===== config.mk =====
export PLATFORM = ihp-sg13g2
export DESIGN_NAME = operand_loader_128
export DESIGN_NICKNAME = d
export VERILOG_FILES = /design/src/rtl/operand_loader_pkg.sv /design/src/rtl/operand_loader_128.sv
export SDC_FILE = /design/constraint.sdc
export NUM_CORES = 1
export LEC_CHECK = 0
export BUFFER_PORTS_ARGS = -buffer_cell sg13g2_buf_2
export CORE_MARGIN = 22
export CORE_UTILIZATION = 45
export CTS_CLUSTER_SIZE = 8
export DETAILED_ROUTE_END_ITERATION = 8
export PLACE_DENSITY = 0.8
export SLEW_MARGIN = 10
export SYNTH_ARGS = -nofsm -noshare
export SYNTH_HDL_FRONTEND = slang
export SYNTH_SLANG_ARGS = --single-unit

===== constraint.sdc =====
create_clock -name clk_i -period 5 [get_ports clk_i]
set_input_delay 0.5 -clock clk_i [delete_from_list [all_inputs] [get_ports clk_i]]
set_output_delay 0.5 -clock clk_i [all_outputs]
set_load 0.02 [all_outputs]

===== src/rtl/operand_loader_pkg.sv =====
// ============================================================================
// Module      : operand_loader_pkg
// Description : Shared widths and state encoding for the 128-bit operand loader.
// Revision    : 1.0 - initial release
// ============================================================================
`default_nettype none

package operand_loader_pkg;

  localparam int WORD_W       = 32;
  localparam int WORDS_PER_OP = 4;
  localparam int OP_W         = WORD_W * WORDS_PER_OP;

  typedef enum logic [1:0] {
    LOAD_A  = 2'd0,
    LOAD_B  = 2'd1,
    PRESENT = 2'd2
  } loader_state_t;

endpackage : operand_loader_pkg

`default_nettype wire


===== src/rtl/operand_loader_128.sv =====
// ============================================================================
// Module      : operand_loader_128
// Description : Assembles two 128-bit operands plus carry-in from a 32-bit word
//               stream and presents them to an adder stage with a valid/ready pair.
// Revision    : 1.0 - initial release
// ============================================================================
`default_nettype none

module operand_loader_128 #(
  parameter int WORD_W = operand_loader_pkg::WORD_W
) (
  input  logic                                         clk_i,
  input  logic                                         rst_i,
  input  logic [WORD_W-1:0]                            Word_i,
  input  logic                                         Word_valid_i,
  output logic                                         Word_ready_o,
  input  logic                                         Cin_i,
  input  logic                                         Clear_i,
  output logic [WORD_W*operand_loader_pkg::WORDS_PER_OP-1:0] A_o,
  output logic [WORD_W*operand_loader_pkg::WORDS_PER_OP-1:0] B_o,
  output logic                                         Cin_o,
  output logic                                         Op_valid_o,
  input  logic                                         Op_ready_i
);

  import operand_loader_pkg::*;

  localparam logic [1:0] c_LAST_WORD = 2'(WORDS_PER_OP - 1);

  loader_state_t r_state;
  logic [1:0]    r_cnt;
  logic          w_xfer;

  // Ready drops while reset is held so no word can be claimed during reset.
  assign Word_ready_o = (r_state != PRESENT) & ~rst_i;
  assign w_xfer       = Word_valid_i & Word_ready_o;

  always_ff @(posedge clk_i or posedge rst_i) begin
    if (rst_i) begin
      r_state    <= LOAD_A;
      r_cnt      <= 2'd0;
      A_o        <= '0;
      B_o        <= '0;
      Cin_o      <= 1'b0;
      Op_valid_o <= 1'b0;
    end else if (Clear_i) begin
      // Operand registers are left alone; only the sequencing is aborted.
      r_state    <= LOAD_A;
      r_cnt      <= 2'd0;
      Op_valid_o <= 1'b0;
    end else begin
      case (r_state)
        LOAD_A: begin
          if (w_xfer) begin
            A_o[int'(r_cnt)*WORD_W +: WORD_W] <= Word_i;
            if (r_cnt == c_LAST_WORD) begin
              r_state <= LOAD_B;
              r_cnt   <= 2'd0;
            end else begin
              r_cnt <= r_cnt + 2'd1;
            end
          end
        end
        LOAD_B: begin
          if (w_xfer) begin
            B_o[int'(r_cnt)*WORD_W +: WORD_W] <= Word_i;
            if (r_cnt == c_LAST_WORD) begin
              Cin_o      <= Cin_i;
              r_state    <= PRESENT;
              r_cnt      <= 2'd0;
              Op_valid_o <= 1'b1;
            end else begin
              r_cnt <= r_cnt + 2'd1;
            end
          end
        end
        PRESENT: begin
          if (Op_ready_i) begin
            r_state    <= LOAD_A;
            r_cnt      <= 2'd0;
            Op_valid_o <= 1'b0;
          end
        end
        default: begin
          r_state    <= LOAD_A;
          r_cnt      <= 2'd0;
          Op_valid_o <= 1'b0;
        end
      endcase
    end
  end

endmodule : operand_loader_128

`default_nettype wire


==> results of run 1 <==
## layout by cell type, fill, tap and decap left out, types with 3 or more instances in the layout
cell type | synthesis | final
sg13g2_buf_1 | 0 | 75
sg13g2_nor4_2 | 5 | 5
sg13g2_nor2_1 | 5 | 5
sg13g2_buf_16 | 0 | 40
sg13g2_inv_2 | 1 | 3
sg13g2_a21o_1 | 3 | 3
sg13g2_mux2_1 | 257 | 257
sg13g2_buf_8 | 20 | 9
sg13g2_buf_2 | 8 | 296
sg13g2_dfrbpq_1 | 262 | 262
sg13g2_nand2_1 | 3 | 3
## metal layers
layer   wire (µm)  track usage [%]  up-vias
Metal1          -                -     3066
Metal4        247          0.07095        0
Metal5          0                0        -
Metal2      20010            19.20     2916
Metal3      20370            15.27       41
## stage by stage
step           std cells  power (mW)
2_1_floorplan        615       3.572
3_3_place_gp         924       3.829
3_5_place_dp         924       3.840
4_1_cts              974       5.737
5_1_grt              974       5.860
6_report             974       5.715
## how the worst max path moves through the flow
stage / startpoint / to / slack (ps) / cells past startpoint
2_1_floorplan: rst_i / A_o[0] / 2050 / 1
3_3_place_gp: rst_i / B_o[2] / 2690 / 7
3_5_place_dp: rst_i / B_o[2] / 2590 / 7
4_1_cts: rst_i / B_o[26] / 2920 / 7
5_1_grt: rst_i / B_o[87] / 2830 / 8
6_report: rst_i / B_o[87] / 2950 / 8
## worst max-delay path, stage by stage
cell,delay [ps]
sg13g2_buf_2,70
sg13g2_nand2b_2,110
sg13g2_nand2b_2,130
sg13g2_buf_1,180
sg13g2_nor4_2,400
sg13g2_buf_1,330
sg13g2_buf_1,290
sg13g2_mux2_1,220
## where the power goes
| group | internal [mW] | total, mW | switching (mW) |
|---|---|---|---|
| logic | 0.246 | 0.557 | 0.311 |
| registers | 3.16 | 3.25 | 0.0958 |
| clock network | 1.29 | 1.90 | 0.614 |
## flip-flops by register name, indices dropped and copies added, names as in the netlist
name,count
B_o,128
r_cnt,2
A_o,128
r_state,2
Cin_o,1
Op_valid_o,1
## area by class of cell
cell class | instances | share of cell area (%)
repair buffers | 371 | 13.95
multi-input cells | 287 | 21.72
clock inverters | 1 | 0.03135
flip-flops and latches | 262 | 55.44
inverters | 4 | 0.1097
clock buffers | 49 | 8.754
## kinds of logic after synthesis
kind of cell | after synthesis | share of synthesized area [%]
AND/OR/NAND/NOR | 23 | 1.496
flip-flops | 262 | 67.82
multiplexers | 257 | 24.64
buffers and inverters | 66 | 5.609
XOR/XNOR | 1 | 0.07670
AO/OA/AOI/OAI | 6 | 0.3545
==> summary.md, run 1 <==
| Metric | Value |
|---|---|
| Number of buffers on the longest clock path | `3` |
| Hold Crit Class | `reg2reg` |
| Path type of the worst setup path | `in2reg` |
| Post-synthesis to final-layout area growth | `22.34%` |
| Number of DRC markers in iteration 0 | `249` |
| Most frequent cell after synthesis | `sg13g2_dfrbpq_1` |
| Die W | `249.1 µm` |
| Worst-case hold slack | `307.8 ps` |
| HPWL reported at the end of detailed placement | `31.76 mm` |
| Drc violations | `0` |
| Clock latency of the later-clocked register in the worst-skew pair | `roughly 300 ps` |
| Flop2flop setup slack | `3110 ps` |
| Number of buffers added for setup after CTS | `0` |
| Capture endpoint of the worst hold path | `Op_valid_o` |
| TritonCTS clock tree | `done` |
| Post-route minimum period | `2052 ps` |
| Tap cells | `0` |
| Endpoint kind of the worst setup timing path | `flop` |
| Final net count | `1006` |
| Clock-pin slew of the registers on the worst-case setup and hold paths | `30 ps` |
| Routed Wire Length | `40.63 mm` |
| Average wire per standard cell | `41.71 µm` |
| Core Util, Final | `55.34%` |
| WP data arrival | `about 2200 ps` |
| Syn Std Cell Area | `18920 µm²` |
| Wire length of the first global-routing pass | `58.77 mm` |
| Flop and latch count out of synthesis | `between 200 and 300` |
| R2R Path End | `B_o[50]` |
| Number of H-tree branching levels | `3` |
| Die boundary height | `249.1 µm` |
| Top post-synthesis cells by count | `262 x sg13g2_dfrbpq_1, 257 x sg13g2_mux2_1, 34 x sg13g2_buf_4` |
| Outcome | `completed` |
| I/O pin count | `297` |
| Port bufs | `just under 300` |
| Placement-stage worst setup slack | `2587 ps` |
| Achievable Freq | `487.3 MHz` |
| RSZ-0062 raised after global routing | `false` |
| Clock tree skew after final layout | `9.769 ps` |
| Pwr Density | `roughly 250 nW/µm²` |
| Antenna violations before repair | `0` |
| Largest area contributor in the netlist | `sg13g2_dfrbpq_1` |
| Synthesized area divided by synthesized cell count | `30.77 µm²` |
| Max-cap violations | `0` |
| Number of vias in the routed layout | `~6000` |
| Filler Cell Count | `2012` |
| Area of combinational cells with multiple inputs | `5028 µm²` |
| Total routing usage reported by global routing | `8.544%` |
| Area occupied by registers | `roughly 13000 µm²` |
| Placed Instance Area | `21120 µm²` |
| Endpoints failing hold | `0` |
| Num CTS Buffers | `42` |
| Post-synth top area share | `roughly two thirds` |
| Non-Filler Cell Area, Final | `23150 µm²` |
| Reg2reg path depth | `6` |
| Top FF cell, synth | `sg13g2_dfrbpq_1` |
| Cell at the root of the clock tree | `sg13g2_buf_8` |
| Cells resized by post-CTS repair | `0` |
| Warnings, synthesis | `1` |
| Max-fanout violation count | `0` |
| Setup tns final | `0 ps` |
| Via density per instance | `slightly above 6` |
| Fraction of final layout cells with drive strength greater than 1 | `36.65%` |
| Maximum resistive drop on vdd | `approximately 0.0022 V` |
| Top area cells in the synthesized netlist | `sg13g2_dfrbpq_1 68%, sg13g2_mux2_1 25%, sg13g2_buf_4 2.6%` |
| Final weighted congestion of routability-driven global placement | `0.6169` |
| Post-synth cell types | `22` |
| Clock sink count | `262` |
| First-pass iteration count of the detailed router | `4` |
| Worst relative slew slack | `69.92%` |
| Hold path startpoint | `Op_valid_o` |
| Synth Net Count | `653` |
| Site Rows | `54` |
| Placeable Area | `41840 µm²` |
| Worst path required time | `5180 ps` |
| Pin count of the biggest net entering global routing | `9` |
| Worst Max-Slew Pin Slew | `754.2 ps` |
| Post-CTS Hold Fix Bufs | `0` |
| Highest fanout seen on the critical path | `8` |
| Post-detailed-route count of antenna-violating nets | `0` |
| Final period util | `41.05%` |
| GRT overflow | `0` |
| Initial standard-cell utilization of the core | `45.23%` |
| Worst hold path stage count | `1` |
| Static leakage | `1373 nW` |
| Total die area | `62040 µm²` |
| Start of the worst register-to-register path | `r_cnt[0]` |
| Category of the worst setup path launch point | `primary input` |
| Cells after synthesis | `615` |
| Portion of the post-synthesis area used by sequential elements | `approximately two thirds` |
| Final critical-path setup slack | `2948 ps` |
| Number of setup violations in the final report | `0` |
| Final count of pins violating max slew | `0` |
| Via count of the first global-routing pass | `6838` |
| # diodes | `0` |
No activity file was read; power rests on OpenSTA's default activity.
==> run 2: changes to the inputs <==
--- a/config.mk
+++ b/config.mk
@@ -10,7 +10,7 @@
 export CORE_UTILIZATION = 45
 export CTS_CLUSTER_SIZE = 8
 export DETAILED_ROUTE_END_ITERATION = 8
-export PLACE_DENSITY = 0.8
+export PLACE_DENSITY = 0.77
 export SLEW_MARGIN = 10
 export SYNTH_ARGS = -nofsm -noshare
 export SYNTH_HDL_FRONTEND = slang
==> constraint.sdc (replaced) <==
create_clock -name clk_i -period 1.9 [get_ports clk_i]
set_input_delay 0.19 -clock clk_i [delete_from_list [all_inputs] [get_ports clk_i]]
set_output_delay 0.19 -clock clk_i [all_outputs]
set_load 0.02 [all_outputs]
==> summary.md, run 2 (synthesis gave the netlist of run 1 again) <==
| Metric | Value |
|---|---|
| Pin count of the biggest net entering global routing | `9` |
| Worst relative slew slack | `between 80% and 90%` |
| Outcome | `completed` |
| TritonCTS clock tree | `done` |
| Cell at the root of the clock tree | `sg13g2_buf_8` |
| Setup tns final | `0 ps` |
| Fraction of final layout cells with drive strength greater than 1 | `between 30% and 40%` |
| Tap cells | `0` |
| # diodes | `0` |
| Placeable Area | `around 42000 µm²` |
| HPWL reported at the end of detailed placement | `about 32 mm` |
| I/O pin count | `just under 300` |
| Endpoints failing hold | `0` |
| Static leakage | `roughly 1400 nW` |
| Final count of pins violating max slew | `0` |
| Via density per instance | `6.130` |
| Average wire per standard cell | `approximately 42 µm` |
| Final net count | `1023` |
| Cells resized by post-CTS repair | `0` |
| Initial standard-cell utilization of the core | `45.23%` |
| Num CTS Buffers | `42` |
| GRT overflow | `0` |
| Routed Wire Length | `41.22 mm` |
| Category of the worst setup path launch point | `flop` |
| Post-route minimum period | `1421 ps` |
| Clock latency of the later-clocked register in the worst-skew pair | `around 300 ps` |
| Number of placed cells counting well taps | `941` |
| Site Rows | `54` |
| Final period util | `74.81%` |
| Max-cap violations | `0` |
| Antenna violations before repair | `0` |
| Worst path required time | `2080 ps` |
| Achievable Freq | `around 700 MHz` |
| Flop2flop setup slack | `480 ps` |
| Via count of the first global-routing pass | `6952` |
| Total die area | `62040 µm²` |
| Most common library cell in the layout ignoring fill and taps | `sg13g2_buf_2` |
| Die boundary height | `249.1 µm` |
| Die W | `249.1 µm` |
| Maximum resistive drop on vdd | `0.006179 V` |
| Number of setup violations in the final report | `0` |
| Worst-case hold slack | `78.24 ps` |
| Port bufs | `approximately 300` |
| Number of H-tree branching levels | `3` |
| Post-CTS Hold Fix Bufs | `0` |
| Routed Metal2 length | `20.79 mm` |
| Path type of the worst setup path | `reg2reg` |
| Post-synthesis to final-layout area growth | `23.48%` |
| Max-fanout violation count | `0` |
| Wire length of the first global-routing pass | `59.67 mm` |
| Number of vias in the routed layout | `between 6000 and 7000` |
| Clock tree skew after final layout | `12.75 ps` |
| Hold Crit Class | `in2reg` |
| Total routing usage reported by global routing | `8.649%` |
| Final weighted congestion of routability-driven global placement | `between 0.6 and 0.7` |
| Clock-pin slew of the registers on the worst-case setup and hold paths | `30 ps` |
| Most used cells in the layout excluding fill and tap cells | `321 x sg13g2_buf_2, 262 x sg13g2_dfrbpq_1, 257 x sg13g2_mux2_1` |
| Endpoint kind of the worst setup timing path | `flop` |
| Worst Max-Slew Pin Slew | `roughly 360 ps` |
| WP data arrival | `1600 ps` |
| Highest fanout seen on the critical path | `8` |
| Non-Filler Cell Area, Final | `23370 µm²` |
| Pwr Density | `between 600 and 700 nW/µm²` |
| Biggest regs | `A_o: 128 flops, B_o: 128 flops` |
| Routed Metal4 length | `72 µm` |
| Drc violations | `0` |
| Metal3 Wirelength | `20.35 mm` |
| RSZ-0062 raised after global routing | `false` |
| Number of buffers on the longest clock path | `3` |
| Clock sink count | `262` |
| First-pass iteration count of the detailed router | `4` |
| Cell Count, Final, Fillers Out | `a little under 1000` |
| Number of buffers added for setup after CTS | `0` |
| Post-detailed-route count of antenna-violating nets | `0` |
| Number of DRC markers in iteration 0 | `202` |
| Placed Instance Area | `21330 µm²` |
[run 2: cell count changes in the layout (fill, tap and decap cells not counted)]
| cell | before | now |
|---|---|---|
| sg13g2_buf_1 | 75 | 61 |
| sg13g2_buf_2 | 296 | 321 |
| sg13g2_buf_4 | 0 | 6 |
| sg13g2_inv_2 | 3 | 2 |
| sg13g2_inv_4 | 0 | 1 |
[run 2: area by class of cell]
| type | count | area, µm² |
|---|---|---|
| fillers | 2003 | 18470 |
| flip-flops and latches | 262 | 12840 |
| multi-input cells | 287 | 5028 |
| repair buffers | 388 | 3442 |
| clock buffers | 49 | 2027 |
| inverters | 4 | 29.03 |
| clock inverters | 1 | 7.258 |
[run 2: critical path, cell delays in order, from the launching register on]
cell             delay (ps)
sg13g2_dfrbpq_1         190
sg13g2_nor2_2            90
sg13g2_nand2b_2          80
sg13g2_buf_1            180
sg13g2_nor4_2           160
sg13g2_buf_1            170
sg13g2_buf_1            230
sg13g2_mux2_1           200
[run 2: stage by stage]
step | util [%] | total power [mW] | setup slack [ps]
2_1_floorplan | - | 9.369 | 352.6
3_3_place_gp | 50.99 | 10.08 | 363.2
3_5_place_dp | 50.99 | 10.10 | 323.3
4_1_cts | 55.85 | 15.11 | 472.8
5_1_grt | 55.85 | 15.41 | 365.0
6_report | 55.85 | 15.05 | 478.5
[run 2: where the power goes]
| group | total, mW | switching [mW] | internal [mW] |
|---|---|---|---|
| Clock | 5.02 | 1.63 | 3.39 |
| Sequential | 8.56 | 0.249 | 8.31 |
| Combinational | 1.47 | 0.819 | 0.653 |
| Total | 15.1 | 2.70 | 12.4 |
[run 2: layer usage]
metal / vias up / track usage (%) / share of wire [%]
Metal5: - / 0 / 0.015
Metal2: 2946 / 19.79 / 50
Metal1: 3105 / - / -
Metal4: 2 / 0 / 0.17
Metal3: 22 / 15.24 / 49
[run 2: path summary, 6_finish.rpt]
kind	from	endpoint	depth (start not counted)
min	Cin_i	Cin_o	2
max	r_state[1]	A_o[68]	7
max reg2reg	r_state[1]	A_o[68]	7
min in group asynchronous	rst_i	r_cnt[1]	3
min reg2reg	Op_valid_o	Op_valid_o	1
max in group asynchronous	rst_i	A_o[32]	5
==> run 3: changes to the inputs <==
--- a/config.mk
+++ b/config.mk
@@ -10,7 +10,7 @@
 export CORE_UTILIZATION = 45
 export CTS_CLUSTER_SIZE = 8
 export DETAILED_ROUTE_END_ITERATION = 8
-export PLACE_DENSITY = 0.77
+export PLACE_DENSITY = 0.8
 export SLEW_MARGIN = 10
 export SYNTH_ARGS = -nofsm -noshare
 export SYNTH_HDL_FRONTEND = slang
==> constraint.sdc (replaced) <==
create_clock -name clk_i -period 1.16 [get_ports clk_i]
set_input_delay 0.116 -clock clk_i [delete_from_list [all_inputs] [get_ports clk_i]]
set_output_delay 0.116 -clock clk_i [all_outputs]
set_load 0.02 [all_outputs]
==> summary.md, run 3 (synthesis gave the netlist of run 1 again) <==
| Metric | Value |
|---|---|
| # diodes | `0` |
| Number of buffers on the longest clock path | `3` |
| Worst stage delay on the critical path | `~180 ps` |
| Number of H-tree branching levels | `3` |
| Outcome | `completed` |
| Wire length of the first global-routing pass | `around 60 mm` |
| Cell at the root of the clock tree | `sg13g2_buf_8` |
| First-pass iteration count of the detailed router | `4` |
| Final net count | `about 1100` |
| Setup tns final | `0 ps` |
| Average wire per standard cell | `roughly 40 µm` |
| Static leakage | `1322 nW` |
| Tap cells | `0` |
| Placeable Area | `41840 µm²` |
| Post-synthesis to final-layout area growth | `31.64%` |
| Pin count of the biggest net entering global routing | `9` |
| Critical-path cell list | `nor2_2 -> nand2b_2 -> buf_1 -> nor4_2 -> buf_2 -> buf_8 -> buf_16 -> mux2_1` |
| Port bufs | `296` |
| Number of DRC markers in iteration 0 | `roughly 280` |
| Highest fanout seen on the critical path | `8` |
| Die boundary height | `249.1 µm` |
| HPWL reported at the end of detailed placement | `32.22 mm` |
| WP data arrival | `1340 ps` |
| Via density per instance | `6.057` |
| Clock tree skew after final layout | `12.55 ps` |
| Clock latency of the later-clocked register in the worst-skew pair | `300 ps` |
| Fraction of final layout cells with drive strength greater than 1 | `43.14%` |
| Flop2flop setup slack | `1 ps` |
| Critical path buffer and inverter count | `4` |
| Site Rows | `between 50 and 60` |
| Final weighted congestion of routability-driven global placement | `around 0.6` |
| Drc violations | `0` |
| Most used cells in the layout excluding fill and tap cells | `332 x sg13g2_buf_2, 260 x sg13g2_dfrbpq_1, 257 x sg13g2_mux2_1` |
| Area occupied by registers | `about 13000 µm²` |
| Routed Wire Length | `41.92 mm` |
| Area of combinational cells with multiple inputs | `~5000 µm²` |
| I/O pin count | `297` |
| Initial standard-cell utilization of the core | `45.23%` |
| Max-cap violations | `0` |
| Achievable Freq | `862.8 MHz` |
| Number of setup violations in the final report | `0` |
| Num CTS Buffers | `42` |
| Final count of pins violating max slew | `0` |
| Die W | `~250 µm` |
| Via count of the first global-routing pass | `7065` |
| Total die area | `62040 µm²` |
| Number of vias in the routed layout | `approximately 6400` |
| Cell class contributing the biggest share of worst-path delay | `buffers and inverters` |
| Endpoints failing hold | `0` |
| Filler Cell Count | `about 1800` |
| Post-detailed-route count of antenna-violating nets | `0` |
| Pwr Density | `993.6 nW/µm²` |
| GRT overflow | `0` |
| Most common library cell in the layout ignoring fill and taps | `sg13g2_buf_2` |
| Final period util | `99.92%` |
| Number of placed cells counting well taps | `972` |
| Cell with the largest stage delay on the worst path | `sg13g2_dfrbpq_2` |
| Worst relative slew slack | `90.81%` |
| Path type of the worst setup path | `reg2reg` |
| Total routing usage reported by global routing | `8.656%` |
| Cell Count, Final, Fillers Out | `around 1100` |
| Worst Max-Slew Pin Slew | `230.5 ps` |
| Category of the worst setup path launch point | `flop` |
| Clock-pin slew of the registers on the worst-case setup and hold paths | `30 ps` |
| Maximum resistive drop on vdd | `0.005898 V` |
| Worst path required time | `approximately 1300 ps` |
| RSZ-0062 raised after global routing | `true` |
| Antenna violations before repair | `0` |
| Clock sink count | `262` |
| Biggest regs | `A_o: 128 flops, B_o: 128 flops` |
| Endpoint kind of the worst setup timing path | `flop` |
| TritonCTS clock tree | `done` |
| Hold Crit Class | `in2reg` |
| Max-fanout violation count | `0` |
| Post-route minimum period | `1159 ps` |
[run 3: changes by cell type in the layout (fill, tap and decap cells not counted), moves of 2 or more]
cell	previous run	this run
sg13g2_buf_8	9	49
sg13g2_buf_16	40	51
sg13g2_buf_2	321	332
sg13g2_buf_1	61	57
sg13g2_dfrbpq_1	262	260
sg13g2_dfrbpq_2	0	2
[run 3: worst paths after layout]
path / start / to / depth (start not counted)
worst max-delay path: r_state[1] / A_o[49] / 8
worst min-delay path: Clear_i / r_state[0] / 3
worst max register to register: r_state[1] / A_o[49] / 8
worst min register to register: Op_valid_o / Op_valid_o / 1
max in group asynchronous: rst_i / A_o[95] / 6
min in group asynchronous: rst_i / B_o[16] / 4
[run 3: power breakdown]
group          total [mW]  switching, mW  internal (mW)
Combinational        2.50           1.36           1.14
Sequential           14.0          0.391           13.6
Clock                8.25           2.69           5.56
[run 3: layout make-up]
class | count | area share (%)
Sequential cell | 262 | 51.54
Multi-Input combinational cell | 287 | 20.20
Timing Repair Buffer | 447 | 19.96
Clock buffer | 49 | 8.135
Inverter | 4 | 0.1457
Clock inverter | 1 | 0.02913
[run 3: metal layers]
metal | wire length [µm] | global-route usage (%)
Metal3 | 20610 | 15.27
Metal5 | 0 | 0
Metal2 | 20970 | 19.66
Metal4 | 330 | 0.1277
[run 3: worst reg2reg max path, stage by stage, from the launching register on]
cell and delay (ps):
sg13g2_dfrbpq_2 180, sg13g2_nor2_2 70, sg13g2_nand2b_2 90, sg13g2_buf_1 90, sg13g2_nor4_2 140, sg13g2_buf_2 120, sg13g2_buf_8 90, sg13g2_buf_16 90
sg13g2_mux2_1 160
[run 3: what timing repair did]
item	4_1_cts	5_1_grt
setup buffers	4	23
hold buffers	1	0
setup endpoints to repair	128	219
hold endpoints to repair	1	0
gates resized for setup	4	36
pin swaps	2	3
[run 3: metrics by stage]
| step | area (µm²) | hold slack, ps | utilization (%) | worst slack, ps | power [mW] |
|---|---|---|---|---|---|
| detailed placement | 22250 | 304.8 | 53.17 | -95.32 | 16.57 |
| global placement | 22240 | 299.7 | 53.16 | -75.54 | 16.51 |
| floorplan | 18940 | 245.2 | - | 11.37 | 15.33 |
| CTS | 24360 | 16.30 | 58.22 | -44.20 | 24.77 |
| finish | 24910 | 37.09 | 59.55 | 0.9579 | 24.75 |
| global route | 24910 | 9.193 | 59.55 | -62.76 | 25.34 |
